## src/rtl/bus_arbiter_rr_if.sv

```systemverilog
// Signal bundle between the cache-side requesters, the round-robin arbiter and the memory bus.
// The slave modport is the arbiter's view; master is the surrounding requester/memory view.
interface bus_arbiter_rr_if #(
    parameter int unsigned NUM_PORTS       = 4,
    parameter int unsigned BUS_DATA_WIDTH  = 64,
    parameter int unsigned BUS_TAG_WIDTH   = 13,
    parameter int unsigned MAX_OUTSTANDING = 4
);
    localparam int unsigned CNT_W = $clog2(MAX_OUTSTANDING) + 1;

    logic [NUM_PORTS-1:0]                port_reqcyc;
    logic [NUM_PORTS*BUS_DATA_WIDTH-1:0] port_req;
    logic [NUM_PORTS*BUS_TAG_WIDTH-1:0]  port_reqtag;
    logic [NUM_PORTS-1:0]                port_reqack;
    logic                                bus_reqcyc;
    logic [BUS_DATA_WIDTH-1:0]           bus_req;
    logic [BUS_TAG_WIDTH-1:0]            bus_reqtag;
    logic                                bus_reqack;
    logic                                bus_respcyc;
    logic [BUS_DATA_WIDTH-1:0]           bus_resp;
    logic [BUS_TAG_WIDTH-1:0]            bus_resptag;
    logic                                bus_respack;
    logic [NUM_PORTS-1:0]                port_respcyc;
    logic [BUS_DATA_WIDTH-1:0]           port_resp;
    logic [BUS_TAG_WIDTH-1:0]            port_resptag;
    logic [NUM_PORTS-1:0]                port_respack;
    logic [CNT_W-1:0]                    outstanding;
    logic                                resp_err;

    modport slave (
        input  port_reqcyc, port_req, port_reqtag, port_respack,
               bus_reqack, bus_respcyc, bus_resp, bus_resptag,
        output port_reqack, bus_reqcyc, bus_req, bus_reqtag, bus_respack,
               port_respcyc, port_resp, port_resptag, outstanding, resp_err
    );

    modport master (
        output port_reqcyc, port_req, port_reqtag, port_respack,
               bus_reqack, bus_respcyc, bus_resp, bus_resptag,
        input  port_reqack, bus_reqcyc, bus_req, bus_reqtag, bus_respack,
               port_respcyc, port_resp, port_resptag, outstanding, resp_err
    );
endinterface

```

## src/rtl/bus_arbiter_rr.sv

```systemverilog
// N-port round-robin memory-bus arbiter with an in-order owner FIFO used to route
// response bursts back to the requester that issued the matching request.
module bus_arbiter_rr #(
    parameter int unsigned NUM_PORTS       = 4,
    parameter int unsigned BUS_DATA_WIDTH  = 64,
    parameter int unsigned BUS_TAG_WIDTH   = 13,
    parameter int unsigned MAX_OUTSTANDING = 4
) (
    input logic             clk,
    input logic             reset,
    bus_arbiter_rr_if.slave bif
);
    localparam int unsigned GNT_W = $clog2(NUM_PORTS);
    localparam int unsigned PTR_W = $clog2(MAX_OUTSTANDING);
    localparam int unsigned CNT_W = PTR_W + 1;

    localparam logic [0:0] ST_IDLE  = 1'b0;
    localparam logic [0:0] ST_GRANT = 1'b1;

    logic [0:0]       state, state_nxt;
    logic [GNT_W-1:0] gnt, gnt_nxt;
    logic [GNT_W-1:0] rr_ptr, rr_ptr_nxt;
    logic             first_ack, first_ack_nxt;
    logic             push, pop;

    logic [GNT_W-1:0] owner_mem [MAX_OUTSTANDING];
    logic [PTR_W-1:0] wr_ptr, rd_ptr;
    logic [CNT_W-1:0] count;
    logic             fifo_empty, fifo_full;
    logic [GNT_W-1:0] head;

    logic             respcyc_q, resp_owned_q, resp_err_q;
    logic             gnt_reqcyc;
    logic             win_found;
    logic [GNT_W-1:0] win_idx;
    int unsigned      cand;

    logic [BUS_DATA_WIDTH-1:0] req_arr [NUM_PORTS];
    logic [BUS_TAG_WIDTH-1:0]  tag_arr [NUM_PORTS];

    for (genvar i = 0; i < NUM_PORTS; i++) begin : g_unpack
        assign req_arr[i] = bif.port_req[i*BUS_DATA_WIDTH +: BUS_DATA_WIDTH];
        assign tag_arr[i] = bif.port_reqtag[i*BUS_TAG_WIDTH +: BUS_TAG_WIDTH];
    end

    assign fifo_empty = (count == '0);
    assign fifo_full  = (count == CNT_W'(MAX_OUTSTANDING));
    assign head       = owner_mem[rd_ptr];
    assign gnt_reqcyc = bif.port_reqcyc[gnt];

    // First requesting port at or above rr_ptr, wrapping around the port count
    always_comb begin
        win_found = 1'b0;
        win_idx   = '0;
        cand      = 0;
        for (int unsigned k = 0; k < NUM_PORTS; k++) begin
            cand = 32'(rr_ptr) + k;
            if (cand >= NUM_PORTS) cand = cand - NUM_PORTS;
            if (!win_found && bif.port_reqcyc[GNT_W'(cand)]) begin
                win_found = 1'b1;
                win_idx   = GNT_W'(cand);
            end
        end
    end

    always_ff @(posedge clk or negedge reset) begin
        if (!reset) begin
            state     <= ST_IDLE;
            gnt       <= '0;
            rr_ptr    <= '0;
            first_ack <= 1'b0;
        end else begin
            state     <= state_nxt;
            gnt       <= gnt_nxt;
            rr_ptr    <= rr_ptr_nxt;
            first_ack <= first_ack_nxt;
        end
    end

    // Only the first accepted beat of a transaction claims an owner slot
    always_comb begin
        state_nxt     = state;
        gnt_nxt       = gnt;
        rr_ptr_nxt    = rr_ptr;
        first_ack_nxt = first_ack;
        push          = 1'b0;
        case (state)
            ST_IDLE: begin
                if (win_found && !fifo_full) begin
                    gnt_nxt       = win_idx;
                    first_ack_nxt = 1'b0;
                    state_nxt     = ST_GRANT;
                end
            end
            ST_GRANT: begin
                if (!gnt_reqcyc) begin
                    state_nxt  = ST_IDLE;
                    rr_ptr_nxt = (gnt == GNT_W'(NUM_PORTS - 1)) ? '0 : gnt + 1'b1;
                end else if (bif.bus_reqack && !first_ack) begin
                    push          = 1'b1;
                    first_ack_nxt = 1'b1;
                end
            end
            default: state_nxt = ST_IDLE;
        endcase
    end

    always_comb begin
        bif.bus_reqcyc  = 1'b0;
        bif.bus_req     = '0;
        bif.bus_reqtag  = '0;
        bif.port_reqack = '0;
        if (state == ST_GRANT && gnt_reqcyc) begin
            bif.bus_reqcyc       = 1'b1;
            bif.bus_req          = req_arr[gnt];
            bif.bus_reqtag       = tag_arr[gnt];
            bif.port_reqack[gnt] = bif.bus_reqack;
        end
    end

    // Orphan beats are acked so memory never stalls on a response nobody owns
    always_comb begin
        bif.port_respcyc = '0;
        bif.bus_respack  = bif.bus_respcyc;
        if (!fifo_empty) begin
            bif.port_respcyc[head] = bif.bus_respcyc;
            bif.bus_respack        = bif.port_respack[head];
        end
    end

    assign bif.port_resp    = bif.bus_resp;
    assign bif.port_resptag = bif.bus_resptag;

    assign pop = respcyc_q && !bif.bus_respcyc && resp_owned_q && !fifo_empty;

    always_ff @(posedge clk) begin
        if (push) owner_mem[wr_ptr] <= gnt;
    end

    always_ff @(posedge clk or negedge reset) begin
        if (!reset) begin
            wr_ptr <= '0;
            rd_ptr <= '0;
            count  <= '0;
        end else begin
            if (push) wr_ptr <= wr_ptr + 1'b1;
            if (pop)  rd_ptr <= rd_ptr + 1'b1;
            case ({push, pop})
                2'b10:   count <= count + CNT_W'(1);
                2'b01:   count <= count - CNT_W'(1);
                default: count <= count;
            endcase
        end
    end

    // End-of-burst detect; a burst that finished while unowned must not pop
    always_ff @(posedge clk or negedge reset) begin
        if (!reset) begin
            respcyc_q    <= 1'b0;
            resp_owned_q <= 1'b0;
            resp_err_q   <= 1'b0;
        end else begin
            respcyc_q    <= bif.bus_respcyc;
            resp_owned_q <= bif.bus_respcyc && !fifo_empty;
            resp_err_q   <= resp_err_q || (bif.bus_respcyc && fifo_empty);
        end
    end

    assign bif.outstanding = count;
    assign bif.resp_err    = resp_err_q;
endmodule

```

## src/flat_wrapper.sv

```systemverilog
// flat-port wrapper written by rule: the top's interface ports become plain ports
module bus_arbiter_rr_flat 
#(
    parameter int unsigned NUM_PORTS       = 4,
    parameter int unsigned BUS_DATA_WIDTH  = 64,
    parameter int unsigned BUS_TAG_WIDTH   = 13,
    parameter int unsigned MAX_OUTSTANDING = 4
)
  (clk, reset, bif_port_reqcyc, bif_port_req, bif_port_reqtag, bif_port_respack, bif_bus_reqack, bif_bus_respcyc, bif_bus_resp, bif_bus_resptag, bif_port_reqack, bif_bus_reqcyc, bif_bus_req, bif_bus_reqtag, bif_bus_respack, bif_port_respcyc, bif_port_resp, bif_port_resptag, bif_outstanding, bif_resp_err);
  bus_arbiter_rr_if #(.NUM_PORTS(NUM_PORTS), .BUS_DATA_WIDTH(BUS_DATA_WIDTH), .BUS_TAG_WIDTH(BUS_TAG_WIDTH), .MAX_OUTSTANDING(MAX_OUTSTANDING)) bif_i ();
  input logic clk;
  input logic reset;
  input wire logic [$bits(bif_i.port_reqcyc)-1:0] bif_port_reqcyc;
  input wire logic [$bits(bif_i.port_req)-1:0] bif_port_req;
  input wire logic [$bits(bif_i.port_reqtag)-1:0] bif_port_reqtag;
  input wire logic [$bits(bif_i.port_respack)-1:0] bif_port_respack;
  input wire logic [$bits(bif_i.bus_reqack)-1:0] bif_bus_reqack;
  input wire logic [$bits(bif_i.bus_respcyc)-1:0] bif_bus_respcyc;
  input wire logic [$bits(bif_i.bus_resp)-1:0] bif_bus_resp;
  input wire logic [$bits(bif_i.bus_resptag)-1:0] bif_bus_resptag;
  output wire logic [$bits(bif_i.port_reqack)-1:0] bif_port_reqack;
  output wire logic [$bits(bif_i.bus_reqcyc)-1:0] bif_bus_reqcyc;
  output wire logic [$bits(bif_i.bus_req)-1:0] bif_bus_req;
  output wire logic [$bits(bif_i.bus_reqtag)-1:0] bif_bus_reqtag;
  output wire logic [$bits(bif_i.bus_respack)-1:0] bif_bus_respack;
  output wire logic [$bits(bif_i.port_respcyc)-1:0] bif_port_respcyc;
  output wire logic [$bits(bif_i.port_resp)-1:0] bif_port_resp;
  output wire logic [$bits(bif_i.port_resptag)-1:0] bif_port_resptag;
  output wire logic [$bits(bif_i.outstanding)-1:0] bif_outstanding;
  output wire logic [$bits(bif_i.resp_err)-1:0] bif_resp_err;
  assign bif_i.port_reqcyc = bif_port_reqcyc;
  assign bif_i.port_req = bif_port_req;
  assign bif_i.port_reqtag = bif_port_reqtag;
  assign bif_i.port_respack = bif_port_respack;
  assign bif_i.bus_reqack = bif_bus_reqack;
  assign bif_i.bus_respcyc = bif_bus_respcyc;
  assign bif_i.bus_resp = bif_bus_resp;
  assign bif_i.bus_resptag = bif_bus_resptag;
  assign bif_port_reqack = bif_i.port_reqack;
  assign bif_bus_reqcyc = bif_i.bus_reqcyc;
  assign bif_bus_req = bif_i.bus_req;
  assign bif_bus_reqtag = bif_i.bus_reqtag;
  assign bif_bus_respack = bif_i.bus_respack;
  assign bif_port_respcyc = bif_i.port_respcyc;
  assign bif_port_resp = bif_i.port_resp;
  assign bif_port_resptag = bif_i.port_resptag;
  assign bif_outstanding = bif_i.outstanding;
  assign bif_resp_err = bif_i.resp_err;
  bus_arbiter_rr #(.NUM_PORTS(NUM_PORTS), .BUS_DATA_WIDTH(BUS_DATA_WIDTH), .BUS_TAG_WIDTH(BUS_TAG_WIDTH), .MAX_OUTSTANDING(MAX_OUTSTANDING)) u_core (.clk(clk), .reset(reset), .bif(bif_i));
endmodule
```

## config.mk

```make
export PLATFORM = asap7
export DESIGN_NAME = bus_arbiter_rr_flat
export DESIGN_NICKNAME = d
export VERILOG_FILES = /design/src/rtl/bus_arbiter_rr_if.sv /design/src/rtl/bus_arbiter_rr.sv /design/src/flat_wrapper.sv
export SDC_FILE = /design/constraint.sdc
export NUM_CORES = 1
export LEC_CHECK = 0
export ABC_AREA = 0
export BUFFER_PORTS_ARGS = -buffer_cell BUFx2_ASAP7_75t_R
export CORE_AREA = 1 1 18.5 18.7
export CORNER = TC
export DETAILED_ROUTE_END_ITERATION = 7
export DIE_AREA = 0 0 19.5 19.7
export PLACE_DENSITY = 0.65
export RECOVER_POWER = 25
export REMOVE_ABC_BUFFERS = 1
export SLEW_MARGIN = 10
export SYNTH_ARGS = -nofsm -noshare
export SYNTH_HDL_FRONTEND = slang
export SYNTH_SLANG_ARGS = --single-unit
```

## constraint.sdc

```tcl
# times in ps, capacitances in fF
create_clock -name clk -period 390 [get_ports clk]
set_clock_uncertainty 20 [all_clocks]
set_input_delay 19.5 -clock clk [delete_from_list [all_inputs] [get_ports clk]]
set_output_delay 19.5 -clock clk [all_outputs]
set_load 2 [all_outputs]
```

==> results of run 1 <==
-- per-stage QoR --
step                hold slack [ps]  setup slack, ps
CTS                            1.73            0.375
detailed placement             10.4             53.5
floorplan                     -21.7             -476
finish                         2.86            -11.5
global placement               10.2             56.8
global route                   4.70            -11.1
-- worst reg2reg max path, delay by kind of cell (launching register included) --
kind                      cells  stage delay (ps)
and+or+nand+nor               1               64
xor gates and xnor gates      1               14
DFF                           1               65
buffers and inverters         2               57
AOI/OAI and AO/OA             2               69
-- where the power goes --
| group | switching, µW | leakage (µW) | total, µW | internal [µW] |
|---|---|---|---|---|
| clock | 23.9 | 0.000435 | 39.0 | 15.1 |
| combinational | 685 | 0.0929 | 1590 | 902 |
| sequential | 36.6 | 0.00472 | 165 | 129 |
| total | 745 | 0.0981 | 1790 | 1050 |
-- layout by cell type (no fill, tap or decap), types with 16 or more instances in the layout --
master,instances
BUFx6f,29
DFFASRHQNx1,16
BUFx2,388
INVx1,21
OR2x2,82
AND2x2,142
BUFx3,18
AO21x1,160
TIEHIx1,16
AND2x4,16
OA211x2,82
-- repair_timing --
action	CTS	global route
setup endpoints to repair	79	62
setup buffers	1	4
gates cloned	0	8
endpoints found under the hold margin	21	0
pin swaps	0	35
resized for setup	0	97
hold buffers	11	0
-- Yosys cell counts (all sizes together) --
cell       number
AO211           2
AOI22           1
OA21           11
OR3             9
OR5             1
AND5            5
AO22            2
XNOR2           8
XOR2            1
AND3            6
AOI211          3
AOI21           4
OR2            82
AO32            3
NAND2           9
DFFHQN          8
NOR3            1
INV            23
OAI21           3
AO21          160
TIEHI           1
OR4             3
AND2          158
NOR2            5
AND4            4
DFFASRHQN      16
BUF           141
OA211          82
AO221           1
-- layer usage --
metal / vias to the layer above / GRT usage / wire length [µm]
M1: 3146 / - / -
M2: 3849 / 0.145 / 858
M3: 677 / 0.145 / 1170
M4: 372 / 0.162 / 1020
M5: 28 / 0.101 / 617
M6: 2 / 0.0235 / 83
M7: - / 0 / 0
-- final cells by class --
cell class              instances  area [µm²]  share of cell area
repair buffers                444        36.3               0.342
well taps                     130        3.79              0.0357
multi-input cells             566        55.4               0.522
tie cells                      16       0.700             0.00660
clock buffers                   3       0.306             0.00289
inverters                      23        1.09              0.0103
clock inverters                 1      0.0729            0.000687
flip-flops and latches         24        8.40              0.0792
-- cell families (layout without fill, tap and decap cells) --
| logic type | after synthesis | after routing | synth area share |
|---|---|---|---|
| other | 1 | 16 | 0.000585 |
| and+or+nand+nor | 283 | 285 | 0.340 |
| DFF | 24 | 24 | 0.112 |
| xor gates and xnor gates | 9 | 9 | 0.0197 |
| AOI/OAI and AO/OA | 272 | 272 | 0.366 |
| buffers and inverters | 164 | 471 | 0.161 |
-- registers in the layout, summed over array words and instances (netlist names) --
register,count
u_core.bif.resp_err,1
u_core.wr_ptr,2
u_core.rd_ptr,2
u_core.first_ack,1
u_core.state,1
u_core.resp_owned_q,1
u_core.rr_ptr,2
u_core.gnt,2
u_core.bif.outstanding,3
u_core.owner_mem,8
u_core.respcyc_q,1
-- worst paths after layout --
| path | start | to |
|---|---|---|
| min | bif_bus_reqack | u_core.first_ack |
| max reg2reg | u_core.gnt[1] | u_core.bif.outstanding[2] |
| min in group asynchronous | reset | u_core.bif.resp_err |
| min reg2reg | u_core.owner_mem[0][0] | u_core.owner_mem[0][0] |
| max in group asynchronous | reset | u_core.first_ack |
| max | u_core.gnt[1] | bif_bus_req[24] |
==> results.json, run 1 <==
{
  "status": "finished with violations",
  "failed_checks": "negative setup slack",
  "max_stage_delay_ps": 65,
  "syn-cell-area_um2": 74.8,
  "yosys_warnings": 1,
  "syn_avg_cell_area_um2": 0.0993,
  "hold_viol": 0,
  "cellLeakagePower_uw": 0.0981,
  "final-max-slew-violation-count": 0,
  "die_area_um2": 384,
  "post_drt_via_cell_ratio": 6.69,
  "htree_levels": 1,
  "path_depth": 7,
  "areaGrowthSynthToFinish_pct": 41.8,
  "die_y_um": 19.7,
  "min_period_ps": 402,
  "start_kind": "flop",
  "drc": 0,
  "start_util": 0.244,
  "critPathArrivalTime_ps": 362,
  "power_density_nw_per_um2": 16900,
  "firstDrtPassIters": 3,
  "critPathKind": "reg -> out",
  "row_count": 65,
  "rsz0062_at_grt": "true",
  "postLayoutSetupSlackWorst_ps": -11.5,
  "reg2reg_depth": 6,
  "ys_types": 38,
  "tns_ps": -101,
  "cts_root_buffer": "BUFx4",
  "fmax_mhz": 2490,
  "vias": 8074,
  "r2r_slack_ps": 86,
  "drt-initial-drc-count": 124,
  "path_buf_inv": 3,
  "num-fill-cells": 1561,
  "synth_area_leaders": "AO21x1 19%, AND2x2 18%, OA211x2 13%",
  "setup_viol": 17,
  "syn_inst": 753,
  "clkLatencyLatePin_ps": 55,
  "final_nets": 1475,
  "grt_pass1_wl_um": 4990,
  "grt_max_degree": 82,
  "fp.dieW_um": 19.5,
  "wl_per_cell_um": 3.10,
  "crit_family": "buffers and inverters",
  "place_area_um2": 99.9,
  "io_buffers": 410,
  "p_total_uw": 1790,
  "path_clk_slew_ps": 27,
  "path_cells": "BUFx3, BUFx16f, AND2x4, AO21x1, OR2x2, OA211x2, BUFx2",
  "critPathSlowestCell": "DFFASRHQNx1",
  "io_pins": 565,
  "fin_area_um2": 106,
  "yosysTopAreaCellShare": 0.187,
  "holdPathStages": 4,
  "cts_tree": "built",
  "end_kind": "output pin",
  "synth_top_cell_by_area": "AO21x1",
  "max-cap-violations": 0,
  "ctsLongestPathBuffers": 2,
  "postLayoutCoreUtil": 0.347,
  "worst_slew_pin_slew_ps": 138,
  "gr-total-overflow": 0,
  "grt_usage": 0.110,
  "wirelength_um": 3750,
  "ys_seq_elements": 24,
  "irDropWorstVdd_uv": 4430,
  "routabilityCongestion": 0.672,
  "cp_max_fo": 72,
  "grt_pass1_vias": 7770,
  "dp_cells": 1180,
  "core_area_um2": 306,
  "final_antenna_net_count": 0,
  "cts_sinks": 24,
  "layout-drive-gt1-share": 0.744,
  "seq_area_frac_synth": 0.112,
  "fin_cells": 1207,
  "n_antenna_cell": 0,
  "hpwl_um": 3180,
  "fin_crit_sh": 1.03,
  "hold_class": "in -> reg",
  "numCtsBuffers": 3,
  "slew-limit-headroom": 0.567,
  "required_ps": 351
}
Note: power is estimated with default switching activity, not from simulation.
==> run 2, diff against run 1 <==
Settings changed: ABC_AREA 0 to unset, BUFFER_PORTS_ARGS -buffer_cell BUFx2_ASAP7_75t_R to -buffer_cell BUFx3_ASAP7_75t_R.
==> run 2 against run 1 <==
The run still ends with negative setup slack unresolved. Final cell count about the same. Combinational power about the same. Power up 0.58%. Clock-buffer cell count unchanged. Worst setup slack worse by 16 ps. Sequential power about the same. Core utilization up 1.5 points. Non-clock buffer count unchanged. Wire length up 3.1%. Fmax down 3.9%. Die area unchanged. Critical endpoint is now bif_bus_req[6]. Largest cell class unchanged. Largest power group unchanged.
==> results.json, run 2 (synthesis gave the netlist of run 1 again) <==
{
  "grt_max_degree": 82,
  "layout-drive-gt1-share": 0.744,
  "status": "finished with violations",
  "slew-limit-headroom": 0.391,
  "required_ps": 351,
  "gr-total-overflow": 0,
  "critPathArrivalTime_ps": 378,
  "drc": 0,
  "hpwl_um": 3190,
  "min_from": "bif_port_reqcyc[3]",
  "final_antenna_net_count": 0,
  "drt-m2-wl_um": 914,
  "cellLeakagePower_uw": 0.109,
  "start_util": 0.244,
  "cts_tree": "built",
  "numCtsBuffers": 3,
  "irDropWorstVdd_uv": 4630,
  "wl_per_cell_um": 3.20,
  "post_drt_via_cell_ratio": 6.76,
  "n_antenna_cell": 0,
  "setup_viol": 28,
  "clkPwrFrac": 0.022,
  "fin_area_um2": 111,
  "cts_root_buffer": "BUFx4",
  "postLayoutCoreUtil": 0.361,
  "core_area_um2": 306,
  "largest_reg_flops": 8,
  "failed_checks": "negative setup slack",
  "num-fill-cells": 1539,
  "tns_ps": -535,
  "hold_viol": 0,
  "comb_power_share": 0.887,
  "path_clk_slew_ps": 27,
  "grt_pass1_wl_um": 5020,
  "drt-initial-drc-count": 140,
  "layout_common_cells": "418 x BUFx3, 160 x AO21x1, 130 x AND2x2",
  "die_y_um": 19.7,
  "grt_pass1_vias": 7798,
  "p_int_uw": 1050,
  "cts_sinks": 24,
  "final_nets": 1476,
  "rsz0062_at_grt": "true",
  "io_pins": 565,
  "switching_share": 0.415,
  "grt_usage": 0.111,
  "firstDrtPassIters": 4,
  "hold_class": "in -> reg",
  "power_density_nw_per_um2": 16300,
  "wirelength_um": 3860,
  "final_common_cell": "BUFx3",
  "fmax_mhz": 2390,
  "row_count": 65,
  "critPathLaunch": "u_core.gnt[1]",
  "fin_cells": 1208,
  "end_kind": "output pin",
  "fp.dieW_um": 19.5,
  "p_sw_uw": 747,
  "cp_max_fo": 79,
  "wl_m4_um": 988,
  "critPathKind": "reg -> out",
  "worst_slew_pin_slew_ps": 195,
  "clkLatencyLatePin_ps": 55,
  "max-cap-violations": 0,
  "path_cells": "BUFx6f, INVx5, BUFx10, AO21x1, OR2x2, OA211x2, BUFx3",
  "vias": 8165,
  "io_buffers": 410,
  "largest-register": "u_core.owner_mem",
  "power_frac_seq": 0.092,
  "start_kind": "flop",
  "htree_levels": 1,
  "max_stage_delay_ps": 67,
  "routabilityCongestion": 0.669,
  "min_period_ps": 418,
  "critPathSlowestCell": "DFFASRHQNx1",
  "r2r_start": "u_core.gnt[1]",
  "die_area_um2": 384,
  "final-max-slew-violation-count": 0,
  "fin_crit_sh": 1.07,
  "ctsLongestPathBuffers": 2,
  "place_area_um2": 106,
  "areaGrowthSynthToFinish_pct": 47.9,
  "postLayoutSetupSlackWorst_ps": -28.0,
  "wl_m3_um": 1220,
  "dp_cells": 1178
}
run 2: changes by cell type in the layout (fill, tap and decap cells not counted), moves of 2 or more:
cell / delta
AND2x2: -12
BUFx2: -375
BUFx6f: -24
AND2x4: +12
BUFx12f: -4
AND3x2: +2
BUFx10: +2
BUFx3: +400
run 2: cell type report:
type	instances	area [µm²]	area share
tie	16	0.700	0.00633
inverter	23	1.08	0.00975
clock inverter	1	0.0729	0.000659
clock buffer	3	0.306	0.00277
sequential	24	8.40	0.0759
timing repair buffer	444	40.1	0.363
tap	130	3.79	0.0343
multi-input combinational	567	56.1	0.507
run 2: worst paths after layout:
kind | slack (ps) | to | cells past startpoint
worst min-delay path | 6 | u_core.gnt[1] | 4
worst max register to register | 85 | u_core.owner_mem[2][0] | 7
max in group asynchronous | 316 | u_core.gnt[1] | 5
min in group asynchronous | 8 | u_core.bif.resp_err | 5
worst min register to register | 34 | u_core.owner_mem[2][1] | 1
worst max-delay path | -28 | bif_bus_req[6] | 7
run 2: repair_timing:
item                                    in CTS  in global routing
resized for setup                            3                 44
setup buffers                                2                  4
endpoints found under the setup margin      81                 71
hold endpoints to repair                    23                  0
cloned                                       0                  7
hold buffers                                13                  0
pin swaps                                    1                 27
run 2: per-layer routing:
metal | up-vias | track usage | part of all wire
M1 | 3148 | - | -
M2 | 3947 | 0.148 | 0.24
M3 | 664 | 0.145 | 0.32
M4 | 374 | 0.159 | 0.26
M5 | 26 | 0.104 | 0.17
M6 | 6 | 0.0268 | 0.024
M7 | - | 0.00118 | 0.0013
run 2: through the flow:
step,total power [µW],hold WS [ps],worst slack [ps]
after floorplan,1190,-21.7,-476
after global placement,1660,3.07,44.3
after detailed placement,1660,3.36,42.1
after CTS,1710,4.98,0.241
after global routing,1870,5.67,-19.8
final,1800,5.83,-28.0
run 2: power by group through the flow:
stage / Combinational [µW] / Sequential, µW / Clock (µW)
floorplan: 958 / 230 / 0
global placement: 1490 / 171 / 0
detailed placement: 1490 / 172 / 0
CTS: 1510 / 165 / 39.4
global route: 1660 / 169 / 41.3
finish: 1600 / 165 / 38.9
run 2: critical path: cells and delay by family, from the launching register on:
family | cells | cell delay [ps]
simple gates | 1 | 23
buf+inv | 4 | 88
flops | 1 | 67
compound gates | 2 | 86
==> run 3, diff against run 2 <==
==> constraint.sdc (replaced) <==
# times in ps, capacitances in fF
create_clock -name clk -period 390 [get_ports clk]
set_clock_uncertainty 20 [all_clocks]
set_input_delay 78 -clock clk [delete_from_list [all_inputs] [get_ports clk]]
set_output_delay 78 -clock clk [all_outputs]
set_load 2 [all_outputs]
==> run 3 against run 2 <==
The run still ends with negative setup slack unresolved. Sequential share of layout area down 0.24 points. Final cell count about the same. Fmax down 6.6%. Clock-buffer cell count rose by 1. Largest power group unchanged. Clock power grew 5.9%. Power is 7.4% higher.
==> results.json, run 3 (synthesis gave the netlist of run 1 again) <==
{
  "drt-initial-drc-count": 142,
  "drt-m2-wl_um": 925,
  "hpwl_um": 3240,
  "ctsLongestPathBuffers": 2,
  "worst_slew_pin_slew_ps": 133,
  "wl_m3_um": 1170,
  "grt_max_degree": 83,
  "path_clk_slew_ps": 27,
  "fin_cells": 1209,
  "power_frac_seq": 0.083,
  "status": "finished with violations",
  "irDropWorstVdd_uv": 6510,
  "start_kind": "flop",
  "cp_max_fo": 65,
  "max-cap-violations": 0,
  "start_util": 0.244,
  "failed_checks": "negative setup slack",
  "cts_sinks": 24,
  "clkPwrFrac": 0.021,
  "slew-limit-headroom": 0.585,
  "holdWs_ps": 7.44,
  "end_kind": "output pin",
  "critPathKind": "reg -> out",
  "numCtsBuffers": 3,
  "grt_usage": 0.111,
  "comb_power_share": 0.896,
  "power_density_nw_per_um2": 17000,
  "min_period_ps": 447,
  "final-max-slew-violation-count": 0,
  "postLayoutCoreUtil": 0.373,
  "wl_m4_um": 980,
  "die_y_um": 19.7,
  "setup_viol": 83,
  "cellLeakagePower_uw": 0.117,
  "required_ps": 292,
  "core_area_um2": 306,
  "p_int_uw": 1170,
  "drc": 0,
  "dpl_worst_slack_ps": 12.7,
  "clkLatencyLatePin_ps": 54,
  "critPathSlowestCell": "DFFASRHQNx1",
  "die_area_um2": 384,
  "seq_area_um2": 8.40,
  "path_buf_inv": 4,
  "place_area_um2": 107,
  "areaGrowthSynthToFinish_pct": 52.7,
  "htree_levels": 1,
  "wirelength_um": 3800,
  "routabilityCongestion": 0.675,
  "cts_root_buffer": "BUFx4",
  "max_stage_delay_ps": 67,
  "firstDrtPassIters": 4,
  "layout-drive-gt1-share": 0.744,
  "layout_common_cells": "375 x BUFx3, 160 x AO21x1, 133 x AND2x2",
  "num-fill-cells": 1517,
  "multiInputGateArea_um2": 55.8,
  "vias": 8194,
  "n_antenna_cell": 0,
  "dp_cells": 1189,
  "largest-register": "u_core.owner_mem",
  "row_count": 65,
  "rsz0062_at_grt": "true",
  "grt_pass1_wl_um": 5060,
  "postLayoutSetupSlackWorst_ps": -57.3,
  "fp.dieW_um": 19.5,
  "largest_reg_flops": 8,
  "crit_family": "buffers and inverters",
  "final_antenna_net_count": 0,
  "gr-total-overflow": 0,
  "final_common_cell": "BUFx3",
  "final_nets": 1477,
  "post_drt_via_cell_ratio": 6.78,
  "io_pins": 565,
  "cts_tree": "built",
  "switching_share": 0.396,
  "fin_area_um2": 114,
  "fmax_mhz": 2240,
  "io_buffers": 410,
  "hold_class": "in -> reg",
  "hold_viol": 0,
  "wl_per_cell_um": 3.14,
  "critPathArrivalTime_ps": 349,
  "fin_crit_sh": 1.15,
  "p_sw_uw": 767,
  "grt_pass1_vias": 7814,
  "path_cells": "BUFx3, INVx6, BUFx24, AO21x1, OR2x2, OA211x2, BUFx6f"
}
## run 3: cell count changes in the layout (fill, tap and decap cells not counted), sizes merged
| cell | delta |
|---|---|
| AND3 | -2 |
| INV | -1 |
| BUF | +4 |
## run 3: worst paths after layout
path	slack, ps	cells after the start	from	to
max in group asynchronous	304	2	reset	u_core.wr_ptr[1]
hold reg to reg	34	1	u_core.owner_mem[0][1]	u_core.owner_mem[0][1]
setup / recovery	-57	7	u_core.gnt[1]	bif_bus_req[57]
hold / removal	7	1	bif_bus_respcyc	u_core.respcyc_q
min in group asynchronous	22	2	reset	u_core.bif.resp_err
setup reg to reg	53	6	u_core.gnt[0]	u_core.bif.outstanding[2]
## run 3: worst register-to-register path: cells and delay by family (launching register included)
family | cells | stage delay, ps
flip-flops | 1 | 81
XOR/XNOR | 1 | 14
AND/OR/NAND/NOR | 1 | 64
AO/OA/AOI/OAI | 2 | 78
buffers and inverters | 2 | 64
## run 3: per-layer routing
layer  GRT usage  share of wire
M4         0.153           0.26
M6        0.0270          0.025
M3         0.147           0.31
M5         0.102           0.16
M2         0.157           0.24
M7       0.00103        0.00079
## run 3: layout make-up
type                    instances  area share
inverters                      23     0.00958
repair buffers                447       0.385
multi-input cells             565       0.489
tie cells                      16     0.00613
well taps                     130      0.0332
clock buffers                   4     0.00370
flip-flops and latches         24      0.0736
## run 3: through the flow
step,setup TNS [ps],power (µW)
6_report,-3524,1940
5_1_grt,-4245,2010
4_1_cts,-3039,1760
3_5_place_dp,0,1700
3_3_place_gp,0,1700
2_1_floorplan,-51244,1190
## run 3: power groups by stage
stage                     Sequential, µW  Combinational, µW  Clock (µW)
final                                160               1730        41.2
after global routing                 163               1810        43.8
after CTS                            160               1560        41.8
after detailed placement             168               1530           0
after global placement               168               1530           0
after floorplan                      230                958           0
## run 3: timing repair
| item | in CTS | in global routing |
|---|---|---|
| hold endpoints to repair | 7 | 0 |
| gates resized for setup | 4 | 90 |
| hold buffers | 1 | 0 |
| cloned | 0 | 6 |
| setup buffers | 4 | 5 |
| pin swaps | 0 | 35 |
| endpoints found under the setup margin | 85 | 83 |
